### config.mk
export PLATFORM = ihp-sg13g2
export DESIGN_NAME = tcm_ext_port
export DESIGN_NICKNAME = d
export VERILOG_FILES = /design/src/rtl/tcm_pkg.sv /design/src/rtl/tcm_ext_lane.sv /design/src/rtl/tcm_ext_port.sv
export SDC_FILE = /design/constraint.sdc
export NUM_CORES = 1
export LEC_CHECK = 0
export ABC_AREA = 1
export ABC_CLOCK_PERIOD_IN_PS = 4300
export BUFFER_PORTS_ARGS = -buffer_cell sg13g2_buf_1
export CORE_MARGIN = 24
export CORE_UTILIZATION = 58
export CTS_BUF_LIST = sg13g2_buf_8
export DETAILED_ROUTE_END_ITERATION = 10
export PLACE_DENSITY = 0.89
export SLEW_MARGIN = 5
export SYNTH_ARGS = -nofsm -noshare
export SYNTH_HDL_FRONTEND = slang
export SYNTH_HIERARCHICAL = 1
export SYNTH_SLANG_ARGS = --single-unit
export TNS_END_PERCENT = 20
### constraint.sdc
create_clock -name clk -period 4.3 [get_ports clk]
set_input_delay 0.645 -clock clk [delete_from_list [all_inputs] [get_ports clk]]
set_output_delay 0.645 -clock clk [all_outputs]
set_load 0.03 [all_outputs]
### src/rtl/tcm_pkg.sv
// Shared definitions for the external TCM access port: FSM states, size codes
// and the ITCM/DTCM window select values (overridable via ITCM_BASE/DTCM_BASE).
`ifndef ITCM_BASE
`define ITCM_BASE 8'h10
`endif
`ifndef DTCM_BASE
`define DTCM_BASE 8'h20
`endif

package tcm_pkg;

  typedef enum logic [1:0] {
    IDLE  = 2'd0,
    ISSUE = 2'd1,
    RDATA = 2'd2,
    RESP  = 2'd3
  } state_e;

  localparam logic [1:0] SZ_B = 2'd0;
  localparam logic [1:0] SZ_H = 2'd1;
  localparam logic [1:0] SZ_W = 2'd2;

  localparam logic [7:0] ITCM_SEL_DEF = `ITCM_BASE;
  localparam logic [7:0] DTCM_SEL_DEF = `DTCM_BASE;

  // Natural alignment check; size 3 is never legal.
  function automatic logic size_aligned(input logic [1:0] size, input logic [1:0] lo);
    case (size)
      SZ_B:    return 1'b1;
      SZ_H:    return !lo[0];
      SZ_W:    return lo == 2'b00;
      default: return 1'b0;
    endcase
  endfunction

endpackage

### src/rtl/tcm_ext_lane.sv
// Combinational byte-lane steering: write byte enables and data replication,
// and read-data extraction with zero extension.
module tcm_ext_lane
  import tcm_pkg::*;
(
  input  logic [1:0]  size,
  input  logic [1:0]  lo,
  input  logic [31:0] wdata,
  input  logic [31:0] rdata_raw,
  output logic [3:0]  ben,
  output logic [31:0] wdata_lane,
  output logic [31:0] rdata_ext
);

  logic [31:0] shifted;

  always_comb begin
    // NOTE: every output gets a default first so no path leaves a latch behind.
    shifted    = rdata_raw >> {lo, 3'b000};
    ben        = 4'h0;
    wdata_lane = '0;
    rdata_ext  = '0;
    case (size)
      SZ_B: begin
        ben        = 4'b0001 << lo;
        wdata_lane = {4{wdata[7:0]}};
        rdata_ext  = {24'h0, shifted[7:0]};
      end
      SZ_H: begin
        ben        = 4'b0011 << lo;
        wdata_lane = {2{wdata[15:0]}};
        rdata_ext  = {16'h0, shifted[15:0]};
      end
      SZ_W: begin
        ben        = 4'hF;
        wdata_lane = wdata;
        rdata_ext  = shifted;
      end
      default: ;
    endcase
  end

endmodule

### src/rtl/tcm_ext_port.sv
// External host port into ITCM/DTCM: one access per request, issued only when the
// core leaves the TCM idle. TCM_EXT_STARVE_EN adds the starvation counter and core_hold.
module tcm_ext_port
  import tcm_pkg::*;
#(
  parameter int unsigned STARVE_LIMIT = 15,
  parameter logic [7:0]  ITCM_SEL     = ITCM_SEL_DEF,
  parameter logic [7:0]  DTCM_SEL     = DTCM_SEL_DEF
) (
  input  logic        clk,
  input  logic        cpurst,
  input  logic        ext_req_valid,
  output logic        ext_req_ready,
  input  logic        ext_req_we,
  input  logic [1:0]  ext_req_size,
  input  logic [31:0] ext_req_addr,
  input  logic [31:0] ext_req_wdata,
  output logic        ext_rsp_valid,
  input  logic        ext_rsp_ready,
  output logic [31:0] ext_rsp_rdata,
  output logic        ext_rsp_err,
  input  logic        core_tcm_busy,
  output logic        core_hold,
  output logic        tcm_cs,
  output logic        tcm_we,
  output logic        tcm_sel_i,
  output logic [31:0] tcm_addr,
  output logic [3:0]  tcm_ben,
  output logic [31:0] tcm_wdata,
  input  logic [31:0] tcm_rdata
);

  if (STARVE_LIMIT < 1 || STARVE_LIMIT > 15) begin : g_limit_check
    $error("STARVE_LIMIT must be in 1..15");
  end

  state_e      state;
  logic [1:0]  req_size;
  logic [1:0]  req_lo;
  logic [1:0]  lane_size;
  logic [1:0]  lane_lo;
  logic [3:0]  lane_ben;
  logic [31:0] lane_wdata;
  logic [31:0] lane_rdata;
  logic        in_itcm;
  logic        in_dtcm;
  logic        dec_ok;

  assign in_itcm = ext_req_addr[31:24] == ITCM_SEL;
  assign in_dtcm = ext_req_addr[31:24] == DTCM_SEL;
  assign dec_ok  = (in_itcm || in_dtcm) && size_aligned(ext_req_size, ext_req_addr[1:0]);

  // The lane unit serves the live request while idle and the latched one afterwards.
  assign lane_size = (state == IDLE) ? ext_req_size      : req_size;
  assign lane_lo   = (state == IDLE) ? ext_req_addr[1:0] : req_lo;

  tcm_ext_lane u_lane (
    .size       (lane_size),
    .lo         (lane_lo),
    .wdata      (ext_req_wdata),
    .rdata_raw  (tcm_rdata),
    .ben        (lane_ben),
    .wdata_lane (lane_wdata),
    .rdata_ext  (lane_rdata)
  );

  assign ext_req_ready = state == IDLE;
  assign ext_rsp_valid = state == RESP;
  // A core access always wins the cycle it is present.
  assign tcm_cs        = (state == ISSUE) && !core_tcm_busy;

  always_ff @(posedge clk or posedge cpurst) begin
    if (cpurst) begin
      state         <= IDLE;
      req_size      <= SZ_B;
      req_lo        <= 2'b00;
      ext_rsp_rdata <= '0;
      ext_rsp_err   <= 1'b0;
      tcm_we        <= 1'b0;
      tcm_sel_i     <= 1'b0;
      tcm_addr      <= '0;
      tcm_ben       <= 4'h0;
      tcm_wdata     <= '0;
    end else begin
      // NOTE: non-blocking assignments keep every register reading pre-edge values.
      case (state)
        IDLE: if (ext_req_valid) begin
          req_size      <= ext_req_size;
          req_lo        <= ext_req_addr[1:0];
          ext_rsp_rdata <= '0;
          if (!dec_ok) begin
            ext_rsp_err <= 1'b1;
            state       <= RESP;
          end else begin
            ext_rsp_err <= 1'b0;
            tcm_we      <= ext_req_we;
            tcm_sel_i   <= in_itcm;
            tcm_addr    <= {ext_req_addr[31:2], 2'b00};
            tcm_ben     <= ext_req_we ? lane_ben   : 4'h0;
            tcm_wdata   <= ext_req_we ? lane_wdata : '0;
            state       <= ISSUE;
          end
        end
        ISSUE: if (!core_tcm_busy) begin
          state     <= tcm_we ? RESP : RDATA;
          tcm_we    <= 1'b0;
          tcm_sel_i <= 1'b0;
          tcm_addr  <= '0;
          tcm_ben   <= 4'h0;
          tcm_wdata <= '0;
        end
        RDATA: begin
          ext_rsp_rdata <= lane_rdata;
          state         <= RESP;
        end
        RESP: if (ext_rsp_ready) begin
          ext_rsp_rdata <= '0;
          ext_rsp_err   <= 1'b0;
          state         <= IDLE;
        end
        default: state <= IDLE;
      endcase
    end
  end

`ifdef TCM_EXT_STARVE_EN
  logic [3:0] starve_cnt;
  logic [3:0] cnt_inc;
  logic       hold_q;

  assign cnt_inc   = (starve_cnt == 4'hF) ? starve_cnt : starve_cnt + 4'd1;
  assign core_hold = hold_q;

  // Counter restarts for every request; hold asserts once the limit of denied cycles is hit.
  always_ff @(posedge clk or posedge cpurst) begin
    if (cpurst) begin
      starve_cnt <= 4'h0;
      hold_q     <= 1'b0;
    end else if (state == IDLE) begin
      starve_cnt <= 4'h0;
      hold_q     <= 1'b0;
    end else if (state == ISSUE) begin
      if (core_tcm_busy) begin
        starve_cnt <= cnt_inc;
        if (cnt_inc >= 4'(STARVE_LIMIT)) hold_q <= 1'b1;
      end else begin
        hold_q <= 1'b0;
      end
    end
  end
`else
  assign core_hold = 1'b0;
`endif

endmodule

==> metrics, run 1 <==
number of global-route vias before repair 6019; total leakage power slightly below 400 nW; setup_tns 0 ns; ratio of cells with drive above 1 in the final layout 4.81%; Final ANT Viol Nets 0; final cell utilization of the core a little under three quarters; total power 0.00448 W; post-route fraction of the period consumed by the critical path 50.4%; total cell area at the placement stage 12600 µm²; crit start category register; Max Slew Vio Count 0; Post-Syn Instances 815; upper clock frequency limit roughly 460 MHz; number of DRC violations after detailed routing 0; kind of critical path reg2reg; H-tree depth 4; proportion of power drawn by flip-flops and latches around 45%; core area 18200 µm²; Switching Power 0.00169 W; Power Internal 0.00279 W; number of vias in the routed layout 6035; Yosys cell types 24; global-route wire length before repair roughly 40 mm; routed len/inst 24.7 µm; failing checks fanout limit; tap cells 0; site row count 35; part of the total power dissipated in the clock network between 10% and 20%; pins over their fanout limit 1; number of antenna violations at the first check in global routing 0; TritonCTS Buffers 17; count of clock tree sinks between 100 and 150; die span in x 186 µm; final period demand of the worst path 2.17 ns; clock insertion delay at the later pin of the skew report 0.23 ns; I/O pins between 200 and 250; Post-Route WL 26.7 mm; endpoint type of the worst setup path register; residual overflow from global routing 0; CP Max Fanout 8; final weighted congestion in routability-driven placement 0.580; post-synthesis instance area 11100 µm²; Worst Path Required about 4.4 ns; warning count from the yosys run 4; sequential fraction of the synthesis area 47.3%; switching power share of the total 37.8%; maximum number of pins on one net before global-route repair 17; max incr delay on CP roughly 0.3 ns; HP Class reg2reg; measured slew at the worst slew-check pin 0.367 ns; Crit-path slowest cell a21oi_1; overall fraction of global-route tracks in use 10.2%; crit path DAT about 2.3 ns; Die Y-Extent 186 µm; critical path, cell by cell nor2_2 > buf_1 > nor2_1 > a21oi_1 > inv_1 > nor2_2 > buf_1 > buf_1 > nand2_1 > o21ai_1 > nor2b_1 > nand3_1 > nand2_1; biggest area consumer among synthesized cells dfrbpq_1; Post-Layout Inst Area about 13000 µm²; final worst clock skew 0.00384 ns; post-synthesis area per instance ~14 µm²; Final setup viols 0; synthesized flop and latch total 107; hold violation count in the final report 0; number of design-rule violations left by the first detailed-router iteration 343; drt pass-1 iters 5; count of maximum capacitance violations 0; area of the die 34700 µm²; net total in the final layout 1181; clock-pin slew on the worst setup and hold paths 0.03 ns; highest ir drop seen on vdd 5.68 mV; setup repair after global routing missed its margin no; Setup Buffers After CTS 0; P&R area growth vs syn 17.9%; CTS tree built; Power per Cell Area 343 nW/µm²; Avg Vias per Cell 5.59; Port Buffer Count 207; clk buf depth 2; share of the synthesized area in the top cell type roughly 47%; dominant cell type by count on the critical path buf_1; Gate power share 43.4%; cell chosen for the clock root buf_8; n_diodes 0; max_slew headroom 85.4%; leading cell types by total area after synthesis dfrbpq_1 (47%), nand2_1 (14%), nand3_1 (6.6%); post-cts resize count 0; initial standard-cell utilization of the core 60.8%; count of hold buffers inserted by post-cts repair 0; HPWL after detailed placement between 20 and 25 mm; status finished, violations left
==> cells in the final DEF (no fill, tap or decap), types with 4 or more instances in the layout <==
master	count
nor2b_1	79
o21ai_1	74
buf_8	17
dfrbpq_1	107
inv_1	82
and2_1	6
nand3_1	80
a21oi_1	21
buf_1	294
nor2_1	58
nand2_1	217
nand2_2	28
nor2_2	4
==> worst max-delay path: cells and delay by family (launching register included) <==
kind	cells	cell delay, ns
flops	1	0.22
simple gates	7	0.77
compound gates	2	0.34
buf+inv	4	0.73
==> routing by layer <==
layer / part of all wire, % / vias up / wire length [µm] / track usage [%]
Metal1: - / 3139 / - / -
Metal2: 48 / 2725 / 12900 / 24.6
Metal3: 48 / 171 / 12800 / 17.2
Metal4: 3.5 / 0 / 942 / 0.0131
Metal5: 0 / - / 0 / 0
==> state kept, by name, summed over array words and instances, names as in the netlist <==
name	cells
tcm_wdata	32
ext_rsp_rdata	32
tcm_sel_i	1
ext_rsp_err	1
req_lo	2
state	2
tcm_we	1
req_size	2
tcm_ben	4
tcm_addr	30
==> power groups by stage <==
stage	clock network, W	logic (W)	registers, W
after floorplan	0	0.00113	0.00231
after global placement	0	0.00191	0.00201
after detailed placement	0	0.00194	0.00202
after CTS	0.000536	0.00195	0.00201
after global routing	0.000570	0.00216	0.00203
final	0.000529	0.00195	0.00201
==> cells in the mapped netlist <==
library cell,number
buf_16,2
nor2_2,4
nor2_1,58
inv_1,77
nand2b_1,1
inv_2,1
nand3_1,80
o21ai_1,74
nand2_2,28
a21oi_1,21
a22oi_1,3
nor3_1,1
dfrbpq_1,107
tielo,1
buf_1,19
buf_4,6
xor2_1,2
buf_2,23
nand2_1,217
nor2b_2,1
buf_8,3
inv_4,1
and2_1,6
nor2b_1,79
==> final timing paths <==
| path | startpoint | endpoint | slack [ns] | cells after the start |
|---|---|---|---|---|
| hold / removal | tcm_addr[24] | tcm_addr[24] | 0.27 | 1 |
| min in group asynchronous | cpurst | tcm_addr[4] | 0.76 | 2 |
| setup reg to reg | state[0] | tcm_wdata[23] | 2.13 | 13 |
| setup / recovery | state[0] | tcm_wdata[23] | 2.13 | 13 |
| hold reg to reg | tcm_addr[24] | tcm_addr[24] | 0.27 | 1 |
| max in group asynchronous | cpurst | ext_rsp_rdata[6] | 2.65 | 6 |
==> kinds of logic (layout without fill, tap and decap cells) <==
logic type             count (synthesis)  after routing  share of synthesized area, %
AO/OA/AOI/OAI                         98             98                          8.07
XOR/XNOR                               2              2                         0.262
buffers and inverters                132            395                          9.32
flip-flops                           107            107                          47.3
other                                  1              3                        0.0655
AND/OR/NAND/NOR                      475            475                          35.0
==> area by class of cell <==
cell class	count	area [µm²]
inverters	79	437
clock inverters	5	27.2
flip-flops and latches	107	5240
clock buffers	17	401
multi-input cells	575	4800
fillers	876	5170
tie cells	3	21.8
repair buffers	294	2130
==> metrics by stage <==
| step | cells | setup slack (ns) | hold slack, ns |
|---|---|---|---|
| final | 1080 | 2.13 | 0.275 |
| after global routing | 1080 | 1.88 | 0.283 |
| after CTS | 1080 | 2.15 | 0.278 |
| after detailed placement | 1058 | 2.01 | 0.269 |
| after global placement | 1058 | 2.02 | 0.267 |
| after floorplan | 817 | 1.61 | 0.269 |
No activity file was read; power rests on OpenSTA's default activity.
==> run 2: changes to the inputs <==
ABC_CLOCK_PERIOD_IN_PS = 2200   (was 4300)
CORE_UTILIZATION = 54   (was 58)
PLACE_DENSITY = 0.84   (was 0.89)
clock period = 2.2 ns   (was 4.3 ns; I/O delays follow)
==> run 2 against run 1 <==
Clock skew about the same; largest cell class unchanged; clock-buffer cell count unchanged; flip-flop and latch count is the same; worst hold slack hardly changed; via count decreased by 2.1%; first-iteration DRC count shrank 2.6%; register-to-register slack got worse by 1.8 ns; fmax up 14%; sequential share of layout area rose by 0.067 points; final area decreased by 0.17%; final cell count decreased by 0.37%; the run still ends with fanout limit unresolved.
==> metrics, run 2 (synthesis gave the netlist of run 1 again) <==
crit path DAT 2.02 ns (-0.25 ns); FILL cells 1081 (+23%); Final setup viols 0 (unchanged); Worst Path Required 2.32 ns (-2.09 ns); residual overflow from global routing 0 (unchanged); final weighted congestion in routability-driven placement 0.602 (+3.7%); routed len/inst 24.7 µm (about the same); highest ir drop seen on vdd 26.7 mV (+370%); setup repair after global routing missed its margin no; Port Buffer Count 207 (unchanged); count of clock tree sinks 107 (unchanged); Post-Layout Inst Area 13000 µm² (-0.17%); leading cell types in the layout, fill and taps excluded buf_1 (287), nand2_1 (217), dfrbpq_1 (107), inv_1 (81), nand3_1 (80); clock insertion delay at the later pin of the skew report 0.23 ns (about the same); cell chosen for the clock root buf_8; number of design-rule violations left by the first detailed-router iteration 334 (-2.6%); P&R area growth vs syn 17.7%; Min-Delay Path Depth 1 (unchanged); number of DRC violations after detailed routing 0 (unchanged); Crit-path slowest cell a21oi_1; status finished, violations left; max incr delay on CP 0.25 ns (-0.05 ns); number of vias in the routed layout 5910 (-2.1%); HPWL after detailed placement 22.2 mm (-1.3%); hold violation count in the final report 0 (unchanged); number of global-route vias before repair 5932 (-1.4%); overall fraction of global-route tracks in use 9.76% (-0.48 points); crit start category register; number of cells on the worst reg-to-reg path 12 (-1); total cell area at the placement stage 12600 µm² (-0.17%); HP Class reg2reg; n_diodes 0 (unchanged); Die Y-Extent 191 µm (+2.7%); worst reg2reg startpoint state[0]; die span in x 191 µm (+2.7%); maximum number of pins on one net before global-route repair 17 (unchanged); clk buf depth 2 (unchanged); hold endpoint tcm_addr[31]; CP Max Fanout 8 (unchanged); failing checks fanout limit; number of antenna violations at the first check in global routing 0 (unchanged); clock-pin slew on the worst setup and hold paths 0.03 ns (about the same); endpoint type of the worst setup path register; count of maximum capacitance violations 0 (unchanged); max_slew headroom 83.7% (-1.7 points); upper clock frequency limit 526 MHz (+14%); Avg Vias per Cell 5.49 (-1.7%); area of the die 36600 µm² (+5.5%); I/O pins 211 (unchanged); pins over their fanout limit 1 (unchanged); most common cell after layout, fill and taps aside buf_1; core area 20000 µm² (+9.8%); setup slack, reg-to-reg 0.30 ns (-1.83 ns); ratio of cells with drive above 1 in the final layout 5.20% (+0.39 points); site row count 37 (+5.7%); Final ANT Viol Nets 0 (unchanged); initial standard-cell utilization of the core 55.4% (-5.4 points); measured slew at the worst slew-check pin 0.410 ns (+0.0430 ns); post-route fraction of the period consumed by the critical path 86.4% (+36 points); setup_tns 0 ns (unchanged); CTS tree built; kind of critical path reg2reg; startpoint of the worst hold path tcm_addr[31]; final worst clock skew 0.00379 ns (-0.0000514 ns); Max Slew Vio Count 0 (unchanged); RR Endpoint tcm_wdata[22]; drt pass-1 iters 4 (-1); total leakage power 489 nW (+25%); count of hold buffers inserted by post-cts repair 0 (unchanged); net total in the final layout 1177 (-0.34%); largest registers in the final layout ext_rsp_rdata x32, tcm_wdata x32, tcm_addr x30; TritonCTS Buffers 17 (unchanged); Post-Route WL 26.6 mm (-0.42%); critical path, cell by cell nor2_2 > buf_1 > nor2_1 > a21oi_1 > inv_1 > nor2_2 > buf_1 > nand2_1 > o21ai_1 > nor2b_1 > nand3_1 > nand2_1; post-cts resize count 0 (unchanged); H-tree depth 4 (unchanged); Hold WS 0.274 ns (-0.000391 ns); global-route wire length before repair 40.5 mm (+0.30%); tap cells 0 (unchanged); final period demand of the worst path 1.90 ns (-0.266 ns); Power per Cell Area 669 nW/µm² (+95%); Setup Buffers After CTS 0 (unchanged); total power 0.00872 W (+94%)
run 2: metal layers:
layer,global-route usage (%),up-vias,wire length (µm)
Metal1,-,3131,-
Metal4,0,2,877
Metal5,0,-,16
Metal2,23.7,2616,13000
Metal3,16.2,161,12700
run 2: critical path: cells and delay by family, from the launching register on:
kind | cells | cell delay [ns]
simple gates | 7 | 0.73
buf+inv | 3 | 0.54
compound gates | 2 | 0.30
flops | 1 | 0.22
run 2: area by class of cell:
cell class / instances / area [µm²] / share of cell area [%]
clock inverter: 5 / 27.2 / 0.209
multi-input combinational: 575 / 4800 / 36.8
inverter: 79 / 439 / 3.37
timing repair buffer: 290 / 2110 / 16.2
clock buffer: 17 / 401 / 3.08
tie: 3 / 21.8 / 0.167
sequential: 107 / 5240 / 40.2
run 2: worst max-delay path by stage:
stage	endpoint	from	cells after the start
2_1_floorplan	tcm_wdata[16]	state[0]	12
3_3_place_gp	tcm_wdata[22]	state[0]	12
3_5_place_dp	tcm_wdata[22]	state[0]	12
4_1_cts	tcm_wdata[22]	state[0]	12
5_1_grt	tcm_wdata[25]	state[0]	12
6_report	tcm_wdata[22]	state[0]	12
run 2: per-stage QoR:
step	util, %	setup slack (ns)	instances
floorplan	-	0.674	817
global placement	63.0	0.465	1054
detailed placement	63.0	0.352	1054
CTS	65.2	0.342	1076
global route	65.2	0.132	1076
finish	65.2	0.299	1076
run 2: power breakdown:
group | internal [W] | switching, W
Combinational | 0.00121 | 0.00255
Sequential | 0.00366 | 0.000244
Clock | 0.000571 | 0.000473
Total | 0.00545 | 0.00327
==> run 3: changes to the inputs <==
BUFFER_PORTS_ARGS = unset   (was -buffer_cell sg13g2_buf_1)
CORE_UTILIZATION = 64   (was 54)
DONT_BUFFER_PORTS = 1   (was unset)
PLACE_DENSITY = 0.83   (was 0.84)
==> run 3 against run 2 <==
The run still ends with fanout limit unresolved; core utilization up 3.2 points; fmax up 5.9%; flip-flop and latch count unchanged; register-to-register slack better by 0.11 ns; sequential share of layout area up 5.1 points; combinational power down 28%; sequential power up 19%; global-route usage up 0.92 points; largest cell class unchanged; highest routed layer is now Metal4.
==> metrics, run 3 (synthesis gave the netlist of run 1 again) <==
cell family contributing the most delay on the critical path buffers and inverters; core area 16900 µm² (-16%); Switching Power 0.00319 W (-2.6%); Gate power share 32.2% (-11 points); overall fraction of global-route tracks in use 10.7% (+0.92 points); number of cells on the worst reg-to-reg path 12 (unchanged); total leakage power 388 nW (-21%); highest ir drop seen on vdd 9.34 mV (-65%); clock insertion delay at the later pin of the skew report 0.23 ns (about the same); Die Y-Extent 180 µm (-6.1%); switching power share of the total 37.9% (+0.34 points); CTS tree built; busiest grt layer Metal2; net total in the final layout 974 (-17%); critical path buffer and inverter count 4 (+1); RR Endpoint ext_rsp_rdata[5]; CP Max Fanout 8 (unchanged); global-route wire length before repair 38.2 mm (-5.7%); number of vias in the routed layout 5448 (-7.8%); P&R area growth vs syn 4.39%; Max Slew Vio Count 0 (unchanged); proportion of power drawn by flip-flops and latches 55.4% (+11 points); crit path DAT 1.89 ns (-0.13 ns); Worst Path Required 2.30 ns (-0.02 ns); Power Internal 0.00523 W (-4.0%); count of hold buffers inserted by post-cts repair 0 (unchanged); final weighted congestion in routability-driven placement 0.594 (-1.3%); count of maximum capacitance violations 0 (unchanged); grt Metal2 use 26.7% (+3.0 points); residual overflow from global routing 0 (unchanged); tap cells 0 (unchanged); area of the die 32200 µm² (-12%); Final setup viols 0 (unchanged); final worst clock skew 0.00703 ns (+0.00325 ns); Final ANT Viol Nets 0 (unchanged); Power per Cell Area 728 nW/µm² (+8.8%); Avg Vias per Cell 6.24 (+14%); setup repair after global routing missed its margin no; max incr delay on CP 0.27 ns (+0.02 ns); number of antenna violations at the first check in global routing 0 (unchanged); largest registers in the final layout ext_rsp_rdata x32, tcm_wdata x32, tcm_addr x30; H-tree depth 4 (unchanged); maximum number of pins on one net before global-route repair 17 (unchanged); dominant cell type by count on the critical path buf_1; Metal3 Use GR 16.7% (+0.54 points); crit start category register; Min-Delay Path Depth 2 (+1); fraction of Metal4 tracks used by global routing 0.513% (+0.51 points); I/O pins 211 (unchanged); clock-pin slew on the worst setup and hold paths 0.03 ns (about the same); clk buf depth 2 (unchanged); drt pass-1 iters 4 (unchanged); endpoint type of the worst setup path register; part of the total power dissipated in the clock network 12.4% (+0.4 points); Post-Route WL 26.0 mm (-2.2%); Port Buffer Count 0 (-100%); pre-CTS worst setup slack 0.424 ns (+0.0713 ns); Setup Buffers After CTS 0 (unchanged); number of DRC violations after detailed routing 0 (unchanged); post-route fraction of the period consumed by the critical path 81.6% (-4.8 points); die span in x 180 µm (-6.1%); worst reg2reg startpoint state[0]; leading cell types in the layout, fill and taps excluded nand2_1 (217), dfrbpq_1 (107), buf_1 (84), inv_1 (81), nand3_1 (80); kind of critical path reg2reg; routed len/inst 29.8 µm (+21%); upper clock frequency limit 557 MHz (+5.9%); Final WS setup 0.406 ns (+0.106 ns); measured slew at the worst slew-check pin 0.397 ns (-0.0128 ns); hold endpoint req_lo[0]; setup_tns 0 ns (unchanged); site row count 34 (-8.1%); HP Class in2reg; TritonCTS Buffers 17 (unchanged); most common cell after layout, fill and taps aside nand2_1; count of clock tree sinks 107 (unchanged); initial standard-cell utilization of the core 65.5% (+10 points); number of design-rule violations left by the first detailed-router iteration 301 (-9.9%); setup slack, reg-to-reg 0.41 ns (+0.11 ns); HPWL after detailed placement 21.9 mm (-1.6%); Crit-path slowest cell a21oi_1; startpoint of the worst hold path ext_req_addr[0]; status finished, violations left; pins over their fanout limit 1 (unchanged); max_slew headroom 84.2% (+0.51 points); failing checks fanout limit; post-cts resize count 0 (unchanged); ratio of cells with drive above 1 in the final layout 6.41% (+1.2 points); final period demand of the worst path 1.79 ns (-0.106 ns); cell chosen for the clock root buf_8; hold violation count in the final report 0 (unchanged); n_diodes 0 (unchanged); critical path, cell by cell nor2_2 > buf_1 > nor2_1 > a21oi_1 > buf_1 > buf_1 > nand2_1 > nand3_1 > nand2_1 > nor2_1 > inv_1 > o21ai_1; number of global-route vias before repair 5342 (-9.9%)
==> run 3: cell count changes in the layout (fill, tap and decap cells not counted) <==
cell | previous run | this run
buf_1 | 287 | 84
==> run 3: worst max-delay path by stage <==
| stage | start | slack [ns] | cells past startpoint | to |
|---|---|---|---|---|
| 3_3_place_gp | state[0] | 0.58 | 12 | ext_rsp_rdata[7] |
| 3_5_place_dp | state[0] | 0.42 | 12 | ext_rsp_rdata[6] |
| 2_1_floorplan | state[0] | 0.67 | 12 | tcm_wdata[16] |
| 4_1_cts | state[0] | 0.43 | 12 | ext_rsp_rdata[5] |
| 5_1_grt | state[0] | 0.19 | 12 | ext_rsp_rdata[6] |
| 6_report | state[0] | 0.41 | 12 | ext_rsp_rdata[5] |
==> run 3: area by class of cell <==
class,count,area [µm²]
fillers,853,5340
flip-flops and latches,107,5240
multi-input cells,575,4800
repair buffers,87,637
inverters,79,439
clock buffers,17,401
clock inverters,5,27.2
tie cells,3,21.8
==> run 3: layer usage <==
layer	part of all wire, %	wire (µm)	up-vias
Metal1	-	-	2736
Metal4	4.5	1180	0
Metal3	45	11600	214
Metal5	0	0	-
Metal2	51	13200	2498
==> run 3: metrics by stage <==
stage / power [W] / util, % / area [µm²] / hold slack, ns / std cells
4_1_cts: 0.00844 / 68.4 / 11600 / 0.221 / 873
2_1_floorplan: 0.00671 / - / 11100 / 0.269 / 817
5_1_grt: 0.00891 / 68.4 / 11600 / 0.211 / 873
3_3_place_gp: 0.00727 / 65.9 / 11100 / 0.280 / 851
6_report: 0.00841 / 68.4 / 11600 / 0.229 / 873
3_5_place_dp: 0.00739 / 65.9 / 11100 / 0.287 / 851
==> run 3: power by group through the flow <==
stage | combinational [W] | clock [W] | sequential (W)
2_1_floorplan | 0.00220 | 0 | 0.00450
5_1_grt | 0.00305 | 0.00112 | 0.00474
6_report | 0.00271 | 0.00104 | 0.00466
3_5_place_dp | 0.00266 | 0 | 0.00472
3_3_place_gp | 0.00256 | 0 | 0.00471
4_1_cts | 0.00268 | 0.00106 | 0.00470
